$ cat src/rtl/ternary_word_sequencer.sv
// ternary_word_sequencer: trit-serial controller that time-shares one ternary max/min/invert gate
// across a multi-trit word, with valid/ready handshakes toward requester and consumer.
module ternary_word_sequencer #(
  parameter int TRITS = 4,
  localparam int W = 2 * TRITS,
  localparam int IW = (TRITS > 1) ? $clog2(TRITS) : 1
) (
  input  logic          clk,
  input  logic          rst,
  input  logic          i_start_valid,
  output logic          o_start_ready,
  input  logic [1:0]    i_op,
  input  logic [W-1:0]  i_a,
  input  logic [W-1:0]  i_b,
  output logic          o_busy,
  output logic [IW-1:0] o_trit_idx,
  output logic [W-1:0]  o_result,
  output logic          o_result_valid,
  input  logic          i_result_ready,
  output logic          o_err
);
  typedef enum logic [1:0] {IDLE, RUN, DONE} state_t;
  state_t r_state, w_next;
  logic [W-1:0]  r_a, r_b, r_result, w_next_result;
  logic [1:0]    r_op, w_ta, w_tb, w_trit;
  logic [IW-1:0] r_idx;
  logic          r_err, w_accept, w_last, w_bad;
  assign w_accept = (r_state == IDLE) && i_start_valid;
  assign w_last = r_idx == IW'(TRITS - 1);
  always_ff @(posedge clk or posedge rst)
    if (rst) r_state <= IDLE;
    else r_state <= w_next;
  always_comb begin
    w_next = (r_state == IDLE) ? (i_start_valid ? ((i_op == 2'b11) ? DONE : RUN) : IDLE)
           : (r_state == RUN)  ? (w_last ? DONE : RUN)
           : (i_result_ready ? IDLE : DONE);
  end
  always_comb begin
    o_start_ready = r_state == IDLE;
    o_busy = r_state == RUN;
    o_result_valid = r_state == DONE;
    o_trit_idx = r_idx;
    o_result = r_result;
    o_err = r_err;
  end
  always_comb begin
    w_ta = '0;
    w_tb = '0;
    for (int k = 0; k < TRITS; k++) begin
      w_ta = (IW'(k) == r_idx) ? r_a[2*k +: 2] : w_ta;
      w_tb = (IW'(k) == r_idx) ? r_b[2*k +: 2] : w_tb;
    end
  end
  // b is a don't-care for NOT, so its invalid code must not raise err there
  assign w_bad = (w_ta == 2'b11) || ((r_op != 2'b10) && (w_tb == 2'b11));
  assign w_trit = w_bad ? 2'b00
                : (r_op == 2'b00) ? ((w_ta > w_tb) ? w_ta : w_tb)
                : (r_op == 2'b01) ? ((w_ta < w_tb) ? w_ta : w_tb)
                : 2'd2 - w_ta;
  always_comb begin
    w_next_result = r_result;
    for (int k = 0; k < TRITS; k++)
      w_next_result[2*k +: 2] = (IW'(k) == r_idx) ? w_trit : r_result[2*k +: 2];
  end
  always_ff @(posedge clk or posedge rst)
    if (rst) begin
      r_a <= '0;
      r_b <= '0;
      r_op <= '0;
      r_result <= '0;
      r_err <= 1'b0;
      r_idx <= '0;
    end else if (w_accept) begin
      r_a <= i_a;
      r_b <= i_b;
      r_op <= i_op;
      r_result <= '0;
      r_err <= i_op == 2'b11;
      r_idx <= '0;
    end else if (r_state == RUN) begin
      r_result <= w_next_result;
      r_err <= r_err | w_bad;
      r_idx <= w_last ? '0 : r_idx + 1'b1;
    end
endmodule

$ cat config.mk
export PLATFORM = asap7
export DESIGN_NAME = ternary_word_sequencer
export DESIGN_NICKNAME = d
export VERILOG_FILES = /design/src/rtl/ternary_word_sequencer.sv
export SDC_FILE = /design/constraint.sdc
export NUM_CORES = 1
export LEC_CHECK = 0
export ABC_AREA = 0
export BUFFER_PORTS_ARGS = -buffer_cell BUFx2_ASAP7_75t_R
export CAP_MARGIN = 40
export CORE_MARGIN = 1.2
export CORE_UTILIZATION = 60
export CORNER = BC
export DETAILED_ROUTE_END_ITERATION = 12
export PLACE_DENSITY = 0.95
export SYNTH_ARGS = -nofsm -noshare
export SYNTH_HDL_FRONTEND = slang
export SYNTH_SLANG_ARGS = --single-unit
export TNS_END_PERCENT = 5
$ cat constraint.sdc
# times in ps, capacitances in fF
create_clock -name clk -period 470 [get_ports clk]
set_input_delay 141 -clock clk [delete_from_list [all_inputs] [get_ports clk]]
set_output_delay 141 -clock clk [all_outputs]
set_load 1 [all_outputs]
Yosys cells after proc, flatten, opt, wreduce, memory -nomap -nowiden

Index checks and enable logic that the tools add are counted.

Order comparisons: 2
Add/sub/neg operators: 2
Reduce and logical (&&, ||, !) cells: 15
Muxes and demuxes: 30
Equality and inequality tests: 11
Bitwise operators: 1

Operators with widths:

| cell                                                             | number |
|---|---|
| 2-bit 2-to-1 mux                                                 | 26 |
| 8-bit 2-to-1 mux                                                 | 2 |
| 2-bit == test (second input constant)                            | 5 |
| 2-bit nonzero test                                               | 5 |
| 2-bit AND reduction                                              | 4 |
| 2-bit logical NOT                                                | 3 |
| 2-bit by 1-bit == test with 1-bit output (second input constant) | 2 |
| 2-bit == test (first input constant)                             | 2 |
| 2-bit by 1-bit adder with 2-bit output (second input constant)   | 1 |
| 1-bit by 2-bit == test with 1-bit output (first input constant)  | 1 |
| 2-bit greater-than comparator                                    | 1 |
| 1-bit logical AND                                                | 2 |
| 2-bit less-than comparator                                       | 1 |
| 1-bit 2-to-1 mux                                                 | 2 |
| 2-bit != test (second input constant)                            | 1 |
| 2-bit subtractor (first input constant)                          | 1 |
| 1-bit logical OR                                                 | 1 |
| 1-bit bitwise OR                                                 | 1 |

Input port bits: 22
Output and inout port bits: 14
Logic and storage cells: 71
Register bits after elaboration: 31

Depth between registers and ports, before layout

Gate-level depths: netlist of run 1.

Word-level depth: 13
Depth in mapped cells: 7
Mapped depth without buffers: 6

Worst setup path before layout of run 1

Ideal clock, no wire load.

Path type: input to register
Start point: input port i_start_valid
End point: register r_result[0] (netlist: o_result[0])
Slack: 203.0 ps
Buffers on the path: 1
Required time: 454.7 ps
Library setup time: 15.3 ps
Data arrival time: 251.7 ps
Stages: 5
Path through: AND3x1 -> BUFx2 -> AO221x1 -> OR5x2 -> OAI21x1

Longest elaborated chain between the ends: 3
Elaborated cells on any way between the ends: 5
Those cells by class: mux (1); reduce/logical (4)

RTL lines:

| what                          | line | RTL |
|---|---|---|
| start: declaration            | 10   | `input logic i_start_valid,` |
| 1-bit logical AND *           | 28   | `assign w_accept = (r_state == IDLE) && i_start_valid;` |
| 2-bit nonzero test (no line)  | --   |  |
| 2-bit AND reduction (no line) | --   |  |
| end signal: assignment        | 81   | `r_result <= w_next_result;` |
| end: declaration              | 24   | `logic [W-1:0] r_a, r_b, r_result, w_next_result;` |

Mark *: on every way between the ends. The rest lies on a longest branch, timed or not.
A chain may end at the register's enable or synchronous reset.

Worst setup path in the final report of run 1

Start point: register r_idx[1] (netlist: o_trit_idx[1])
End point: output port o_trit_idx[1]

RTL lines:

| what                     | line | RTL |
|---|---|---|
| start: declaration       | 26   | `logic [IW-1:0] r_idx;` |
| start signal: assignment | 83   | `r_idx <= w_last ? '0 : r_idx + 1'b1;` |
| end: declaration         | 16   | `output logic [IW-1:0] o_trit_idx,` |

No word-level cell between the ends.

==> impl_metrics.tcl, run 1 <==
set metrics [dict create \
    port_buffers 35 \
    layout_worst_path_cycle_share_pct 66.2 \
    first_global_vias 1661 \
    dpl.hpwl_um 351 \
    initial_utilization_pct 64.2 \
    layout_min_cycle_time_ps 311 \
    hold-worst-slack_ps 38.8 \
    clock_h_tree_levels 2 \
    first_pass_iteration_count_of_the_detailed_router 3 \
    clk_path_buf_depth 2 \
    clock_skew_ps 3.11 \
    worstSetupPathType "reg2out" \
    internal_power_mw 0.388 \
    ir_drop_mv 6.36 \
    num_rows 23 \
    layout_setup_ws_ps 159 \
    proportion_of_synthesized_chip_area_in_sequential_cells_pct 45.5 \
    seq_power_share_pct 32.0 \
    critical_path.reg2reg.startpoint "o_trit_idx[1]$_DFFE_PP0P_" \
    post_cts_resize_count 0 \
    top_level_ports 36 \
    place.detailed.instances 283 \
    startpoint_class_of_the_critical_path "flop" \
    finalHoldViolCount 0 \
    tritoncts_clock_tree "built" \
    cts_setup_buffers 0 \
    root_buffer "BUFx2" \
    crit_path_end_kind "output pin" \
    finalInstanceArea_um2 31.2 \
    power_leakage_nw 14.8 \
    max_cap_viol_count 0 \
    ys_types 32 \
    grt_remaining_overflow 0 \
    worstSkewPairLatency_ps 36 \
    drt_drc_violations_left 0 \
    fp.coreArea_um2 40.2 \
    worst_ep_required_time_ps 329 \
    ys.warnings.count 1 \
    drt-total-wl_um 434 \
    route.vias.total 1723 \
    startpoint "o_trit_idx[1]$_DFFE_PP0P_" \
    chipHeight_um 8.96 \
    setup_tns_ps 0 \
    swShare_pct 41.0 \
    share_of_layout_cells_above_drive_strength_1_pct 40.0 \
    power.clock.fraction_pct 10.4 \
    vias_per_cell 5.92 \
    floorplan.die.width_um 8.96 \
    slew_headroom_pct 61.8 \
    power.net_switching_mw 0.270 \
    dpl_cell_area_um2 30.4 \
    rsz0062_at_grt "no" \
    reg2reg_slack_ps 198 \
    cts_sinks 31 \
    dieArea_um2 80.3 \
    grt_use_total_pct 7.20 \
    drt-wirelength-per-cell_um 1.49 \
    synthesis.area_um2 25.8 \
    synthToLayoutAreaGrowth_pct 20.8 \
    synth_seq_cells 31 \
    power.combinational.fraction_pct 57.6 \
    cp_max_fo 19 \
    final_antenna_diode_count 0 \
    pre_cts_slack_ps 178 \
    clkSlewWorstSetupHoldPaths_ps 21 \
    setup_viol 0 \
    status "finished, final reports clean" \
    syn-mean-instance-area_um2 0.145 \
    finalNetCount 266 \
    finalMaxSlewViolations 0 \
    worst_hold_path_type "reg2reg" \
    crit-reg2reg-capture "o_result[4]$_DFFE_PP0P_" \
    worstSetupEndpoint "o_trit_idx[1]" \
    cts_hold_buf 0 \
    max_freq_mhz 3210 \
    gp_congestion 0.495 \
    timing.reg2reg.worst_path_depth 6 \
    initialDrtViolationCount 45 \
    power_density_nw_per_um2 21100 \
    syn_inst 178 \
    post_route_antenna_net_violation_count 0 \
    worstPathArrival_ps 170 \
    stdcell_count 291 \
    grt_pass1_wl_um 726 \
    tritoncts.num_buffers 5 \
    pin_count_of_the_biggest_net_entering_global_routing 20 \
    max_slew.worst_pin.slew_ps 122 \
]
## sequential cells by signal, summed over array words and instances, names as in the netlist
register and cells:
r_state 2, r_b 8, o_err 1, o_result 8
r_op 2, o_trit_idx 2, r_a 8
## logic make-up after synthesis
| family | share of synthesized area (%) |
|---|---|
| and+or+nand+nor | 19.7 |
| AOI/OAI and AO/OA | 25.1 |
| buffers and inverters | 8.87 |
| DFF | 45.5 |
| xor gates and xnor gates | 0.621 |
| other | 0.169 |
## power by group through the flow
stage | clock (mW) | combinational (mW) | sequential [mW]
after global placement | 0 | 0.369 | 0.213
final | 0.0681 | 0.380 | 0.211
after detailed placement | 0 | 0.379 | 0.214
after global routing | 0.0719 | 0.398 | 0.214
after CTS | 0.0685 | 0.380 | 0.211
after floorplan | 0 | 0.362 | 0.194
## worst max-delay path, stage by stage (launching register included)
cell         delay (ps)
DFFASRHQNx1          89
INVx3                23
BUFx2                19
## layout make-up
type / instances / area (um^2)
Tap cell: 46 / 1.34
Inverter: 27 / 1.25
Fill cell: 205 / 9.05
Clock buffer: 8 / 0.787
Tie cell: 31 / 1.36
Sequential cell: 31 / 11.8
Timing Repair Buffer: 37 / 2.96
Multi-Input combinational cell: 111 / 11.7
## how the worst min path moves through the flow
| stage | startpoint | end | slack [ps] | depth (start not counted) |
|---|---|---|---|---|
| CTS | o_result[5]$_DFFE_PP0P_ | o_result[5]$_DFFE_PP0P_ | 39 | 1 |
| global placement | o_result[5]$_DFFE_PP0P_ | o_result[5]$_DFFE_PP0P_ | 39 | 1 |
| detailed placement | o_result[5]$_DFFE_PP0P_ | o_result[5]$_DFFE_PP0P_ | 39 | 1 |
| global route | o_result[1]$_DFFE_PP0P_ | o_result[1]$_DFFE_PP0P_ | 40 | 1 |
| floorplan | o_result[7]$_DFFE_PP0P_ | o_result[7]$_DFFE_PP0P_ | 37 | 1 |
| finish | o_result[5]$_DFFE_PP0P_ | o_result[5]$_DFFE_PP0P_ | 39 | 1 |
## cells in the mapped netlist (all sizes together)
library cell / count / area [um^2]
AO33: 1 / 0.146
OAI22: 4 / 0.583
OA21: 19 / 1.94
NOR2: 5 / 0.437
OR3: 1 / 0.0875
OA211: 8 / 0.933
OR5: 1 / 0.131
AND3: 4 / 0.350
BUF: 8 / 1.04
INV: 27 / 1.25
AO21: 4 / 0.350
AOI21: 4 / 0.467
DFFASRHQN: 31 / 11.8
AO211: 2 / 0.467
OAI21: 5 / 0.583
NOR3: 1 / 0.160
OR2: 14 / 1.22
AO32: 3 / 0.350
NAND2: 25 / 2.19
TIEHI: 1 / 0.0437
AOI221: 1 / 0.204
XNOR2: 1 / 0.160
AO221: 1 / 0.146
OR4: 1 / 0.102
OA22: 1 / 0.146
AOI211: 1 / 0.175
AND2: 4 / 0.408
## cells in the final DEF, fill, tap and decap left out, types with 2 or more instances in the layout
cell	Yosys	routed
BUFx10	0	2
OAI22x1	4	4
INVx1	25	25
AOI21x1	4	4
AO32x1	3	3
BUFx2	5	41
AND2x2	3	3
DFFASRHQNx1	31	31
OA211x2	8	8
NAND2x1	25	25
BUFx8	0	2
AND3x1	4	4
AO21x1	4	4
AO211x2	2	2
NOR2x1	5	5
OR2x2	14	14
TIEHIx1	1	31
OAI21x1	5	5
OA21x2	19	19
## per-layer routing
| metal | share of wire [%] | vias to the layer above | global-route usage, % | wire length, um |
|---|---|---|---|---|
| M2 | 32 | 904 | 14.1 | 141 |
| M7 | 0 | - | 0 | 0 |
| M1 | - | 692 | - | - |
| M3 | 50 | 104 | 14.7 | 219 |
| M5 | 5.8 | 0 | 3.31 | 25 |
| M6 | 0 | 0 | 0 | 0 |
| M4 | 11 | 23 | 3.23 | 48 |
## through the flow
step,power [mW],util [%]
4_1_cts,0.659,77.5
3_3_place_gp,0.582,74.5
6_report,0.658,77.5
5_1_grt,0.685,77.5
3_5_place_dp,0.593,75.5
2_1_floorplan,0.555,-
(Power assumes the default switching activity.)
==> inputs of run 2 (changes only) <==
Settings changed: CORE_UTILIZATION 60 to 56, PLACE_DENSITY 0.95 to 0.91.
Clock period 470 ps to 330 ps, I/O delays scaled along.
==> impl_metrics.tcl, run 2 (same netlist as run 1, synthesis figures left out) <==
set metrics [dict create \
    max_freq_mhz 3850 \
    clk_path_buf_depth 2 \
    detailroute.wirelength.m4_um 39 \
    routed-wl-m3_um 222 \
    synthToLayoutAreaGrowth_pct 21.2 \
    tritoncts_clock_tree "built" \
    pre_cts_slack_ps 80.3 \
    multi_input_area_um2 11.7 \
    root_buffer "BUFx2" \
    grt_use_total_pct 6.87 \
    cts_setup_buffers 0 \
    finalMaxSlewViolations 0 \
    worst_ep_required_time_ps 231 \
    clock_skew_ps 3.07 \
    worstSetupPathType "reg2out" \
    max_slew.worst_pin.slew_ps 90.0 \
    route.vias.total 1807 \
    worstPathArrival_ps 161 \
    grt_remaining_overflow 0 \
    chipHeight_um 9.19 \
    layout.filler_cells 246 \
    pin_count_of_the_biggest_net_entering_global_routing 33 \
    rsz0062_at_grt "no" \
    power_density_nw_per_um2 30000 \
    worstSkewPairLatency_ps 37 \
    layout_worst_path_cycle_share_pct 78.8 \
    register_area_um2 11.8 \
    cp_max_fo 7 \
    initial_utilization_pct 59.5 \
    drt_drc_violations_left 0 \
    finalHoldViolCount 0 \
    tritoncts.num_buffers 5 \
    vias_per_cell 6.15 \
    most-common-layout-cells "BUFx2 (41), DFFASRHQNx1 (31), TIEHIx1 (31), NAND2x1 (25), INVx1 (25)" \
    setup_tns_ps 0 \
    slew_headroom_pct 71.9 \
    setup_viol 0 \
    max_cap_viol_count 0 \
    num_rows 24 \
    layout_min_cycle_time_ps 260 \
    clkSlewWorstSetupHoldPaths_ps 21 \
    post_cts_resize_count 0 \
    floorplan.die.width_um 9.19 \
    post_route_antenna_net_violation_count 0 \
    grt_pass1_wl_um 747 \
    drt-total-wl_um 457 \
    cts_hold_buf 0 \
    initialDrtViolationCount 83 \
    dieArea_um2 84.5 \
    routedLengthm2_um 166 \
    first_global_vias 1707 \
    gp_congestion 0.498 \
    share_of_layout_cells_above_drive_strength_1_pct 40.2 \
    final_common_cell "BUFx2" \
    power_leakage_nw 14.8 \
    final_antenna_diode_count 0 \
    status "finished, final reports clean" \
    fp.coreArea_um2 43.4 \
    port_buffers 35 \
    clock_h_tree_levels 2 \
    ir_drop_mv 5.00 \
    layout_setup_ws_ps 70.0 \
    cts_sinks 31 \
    worst_hold_path_type "reg2reg" \
    startpoint_class_of_the_critical_path "flop" \
    finalNetCount 267 \
    dpl.hpwl_um 364 \
    drt-wirelength-per-cell_um 1.55 \
    first_pass_iteration_count_of_the_detailed_router 2 \
    crit_path_end_kind "output pin" \
    top_level_ports 36 \
]
[run 2: cell count changes in the layout (fill, tap and decap cells not counted), sizes merged]
cell,before,now
BUF,45,46
[run 2: final timing paths]
kind,startpoint,depth (start not counted),to,slack [ps]
max reg2reg,o_trit_idx[0]$_DFFE_PP0P_,6,o_result[0]$_DFFE_PP0P_,85
min in group asynchronous,rst,2,r_op[0]$_DFFE_PP0P_,77
min,o_result[1]$_DFFE_PP0P_,1,o_result[1]$_DFFE_PP0P_,39
max,r_state[1]$_DFF_PP0_,3,o_busy,70
max in group asynchronous,rst,3,r_a[4]$_DFFE_PP0P_,191
min reg2reg,o_result[1]$_DFFE_PP0P_,1,o_result[1]$_DFFE_PP0P_,39
[run 2: critical path: stages (launching register included)]
cell	delay [ps]
DFFASRHQNx1	57
NAND2x1	25
INVx1	22
BUFx2	21
[run 2: routing by layer]
layer	up-vias	track usage [%]	share of wire [%]
M7	-	0	0
M6	0	0	0
M5	0	3.81	6.1
M4	26	3.00	8.5
M3	89	13.6	49
M2	998	13.3	36
M1	694	-	-
[run 2: through the flow]
step	hold slack [ps]	area, um^2	power [mW]	std cells	util (%)
global placement	38.8	30.3	0.833	285	69.8
detailed placement	39.1	30.5	0.844	286	70.3
CTS	39.1	31.3	0.941	294	72.1
floorplan	37.3	27.1	0.791	208	-
global route	40.6	31.3	0.975	294	72.1
finish	38.8	31.3	0.941	294	72.1
[run 2: area by class of cell]
class	count	area share, %
clock buffer	8	2.52
inverter	27	4.01
multi-input combinational	111	37.5
sequential	31	37.5
tap	48	4.47
tie	31	4.33
timing repair buffer	38	9.64
[run 2: where the power goes]
group | switching (mW) | internal, mW | total, mW
combinational | 0.283 | 0.268 | 0.551
clock | 0.0475 | 0.0513 | 0.0987
sequential | 0.0589 | 0.231 | 0.290
total | 0.390 | 0.551 | 0.941
==> inputs of run 3 (changes only) <==
Settings changed: ABC_AREA 0 to 1, CORE_UTILIZATION 56 to 52, PLACE_DENSITY 0.91 to 0.88.
Clock period 330 ps to 230 ps, I/O delays scaled along.
==> impl_metrics.tcl, run 3 <==
set metrics [dict create \
    max_slew.worst_pin.slew_ps 71.5 \
    startpoint "o_trit_idx[1]$_DFFE_PP0P_" \
    slowest_delay_ps 45 \
    tritoncts.num_buffers 5 \
    max_cap_viol_count 0 \
    rsz0062_at_grt "no" \
    syn_inst 220 \
    timing.critical_path.buf_inv 3 \
    dieArea_um2 102 \
    slowest_stage_cell_cp "DFFASRHQNx1" \
    clk_path_buf_depth 2 \
    synth_seq_cells 31 \
    synthesis.area_um2 30.8 \
    post_route_antenna_net_violation_count 0 \
    vias_per_cell 5.84 \
    layout_worst_path_cycle_share_pct 96.3 \
    drt-total-wl_um 521 \
    first_global_vias 1965 \
    finalMaxSlewViolations 0 \
    multi_input_area_um2 15.5 \
    globalRoute.busiestLayer "M2" \
    crit_path_end_kind "output pin" \
    final_common_cell "NOR2x1" \
    finalHoldViolCount 0 \
    top_level_ports 36 \
    timing.critical_path.cells "BUFx6f -> INVx3 -> BUFx2" \
    grt_use_m2_pct 14.8 \
    grt_remaining_overflow 0 \
    tritoncts_clock_tree "built" \
    layout_min_cycle_time_ps 221 \
    setup_tns_ps 0 \
    cts_sinks 31 \
    gr-usage-m3_pct 13.3 \
    library_cell_occupying_the_most_area_in_the_post_synthesis_netlist "DFFASRHQNx1" \
    final_antenna_diode_count 0 \
    dpl_cell_area_um2 35.4 \
    worst_ep_required_time_ps 161 \
    register_area_um2 11.8 \
    grt_use_total_pct 6.75 \
    gp_congestion 0.537 \
    slew_headroom_pct 77.7 \
    globalRoutem4Util_pct 1.85 \
    clock_h_tree_levels 2 \
    cts_hold_buf 0 \
    synth_largest_type_area_fraction_pct 38.1 \
    setup_viol 0 \
    netlist_top_cells_count "NOR2x1 (44), DFFASRHQNx1 (31), INVx1 (31)" \
    dpl.hpwl_um 421 \
    clkSlewWorstSetupHoldPaths_ps 21 \
    worstPathArrival_ps 152 \
    flip_flop_cell_with_the_highest_count_after_synthesis "DFFASRHQNx1" \
    ys.warnings.count 1 \
    clock_skew_ps 2.83 \
    finalNetCount 315 \
    status "finished, final reports clean" \
    grt_pass1_wl_um 877 \
    async_flop_share_pct 100 \
    proportion_of_synthesized_chip_area_in_sequential_cells_pct 38.1 \
    route.vias.total 2034 \
    worstSkewPairLatency_ps 37 \
    first_pass_iteration_count_of_the_detailed_router 4 \
    share_of_layout_cells_above_drive_strength_1_pct 26.9 \
    most-common-layout-cells "NOR2x1 (44), BUFx2 (41), INVx1 (31), DFFASRHQNx1 (31), TIEHIx1 (31)" \
    cp_max_fo 15 \
    family_of_cells_with_the_greatest_summed_delay_on_the_critical_path "buffers and inverters" \
    power_density_nw_per_um2 44700 \
    ir_drop_mv 8.75 \
    fp.coreArea_um2 55.5 \
    layout.filler_cells 294 \
    ys_types 28 \
    initial_utilization_pct 55.6 \
    drt_drc_violations_left 0 \
    worstSetupPathType "reg2out" \
    critical_path.reg2reg.startpoint "o_trit_idx[1]$_DFFE_PP0P_" \
    pin_count_of_the_biggest_net_entering_global_routing 36 \
    synthToLayoutAreaGrowth_pct 18.7 \
    root_buffer "BUFx2" \
    chipHeight_um 10.1 \
    startpoint_class_of_the_critical_path "flop" \
    ys_top_cells_by_area "DFFASRHQNx1 (38%), NOR2x1 (12%), AO21x1 (6.5%), AOI21x1 (5.3%), INVx1 (4.4%)" \
    num_rows 27 \
    max_freq_mhz 4520 \
    synth.most_common_cell "NOR2x1" \
    drt-wirelength-per-cell_um 1.50 \
    port_buffers 35 \
    floorplan.die.width_um 10.1 \
    worst_hold_path_type "reg2reg" \
    power_leakage_nw 17.3 \
    initialDrtViolationCount 61 \
    hold_start "o_err$_DFFE_PP0P_" \
    syn-mean-instance-area_um2 0.140 \
    finalInstanceArea_um2 36.6 \
]
run 3: cell type report:
class | instances | share of cell area [%]
clock buffers | 8 | 2.15
inverters | 35 | 5.50
multi-input cells | 144 | 42.3
flip-flops and latches | 31 | 32.1
well taps | 54 | 4.30
tie cells | 31 | 3.70
repair buffers | 45 | 10.0
run 3: per-stage QoR:
step	util, %	setup slack (ps)	hold WS [ps]	power [mW]	instances
after CTS	65.2	11.2	39.9	1.62	344
after floorplan	-	31.0	38.1	1.39	250
after global placement	63.8	17.3	40.7	1.47	336
after detailed placement	63.8	15.4	39.9	1.48	336
after global routing	66.0	4.35	39.4	1.70	348
final	66.0	8.52	39.9	1.64	348
run 3: where the power goes:
part | switching (mW) | internal, mW
logic | 0.626 | 0.420
clock network | 0.0674 | 0.0736
registers | 0.0927 | 0.357
run 3: per-layer routing:
metal | up-vias | routed length [um]
M7 | - | 0
M6 | 0 | 0
M5 | 0 | 28
M4 | 28 | 44
M3 | 116 | 258
M2 | 1088 | 190
M1 | 802 | -
run 3: cell families (layout without fill, tap and decap cells):
group,Yosys count,after routing,synth area share [%]
XOR/XNOR,1,1,0.520
other,1,31,0.142
flip-flops,31,31,38.1
AND/OR/NAND/NOR,94,94,32.9
AO/OA/AOI/OAI,49,49,16.8
buffers and inverters,44,88,11.6
run 3: what timing repair did:
| action | 4_1_cts | 5_1_grt |
|---|---|---|
| endpoints found under the setup margin | 0 | 1 |
| resized for setup | 0 | 0 |
| setup buffers | 0 | 4 |
run 3: worst paths after layout:
| path | slack [ps] | cells past startpoint | end |
|---|---|---|---|
| min | 40 | 1 | o_err$_DFFE_PP0P_ |
| min reg2reg | 40 | 1 | o_err$_DFFE_PP0P_ |
| min in group asynchronous | 53 | 3 | o_result[6]$_DFFE_PP0P_ |
| max reg2reg | 13 | 10 | o_result[1]$_DFFE_PP0P_ |
| max | 9 | 3 | o_trit_idx[1] |
| max in group asynchronous | 156 | 3 | r_a[3]$_DFFE_PP0P_ |
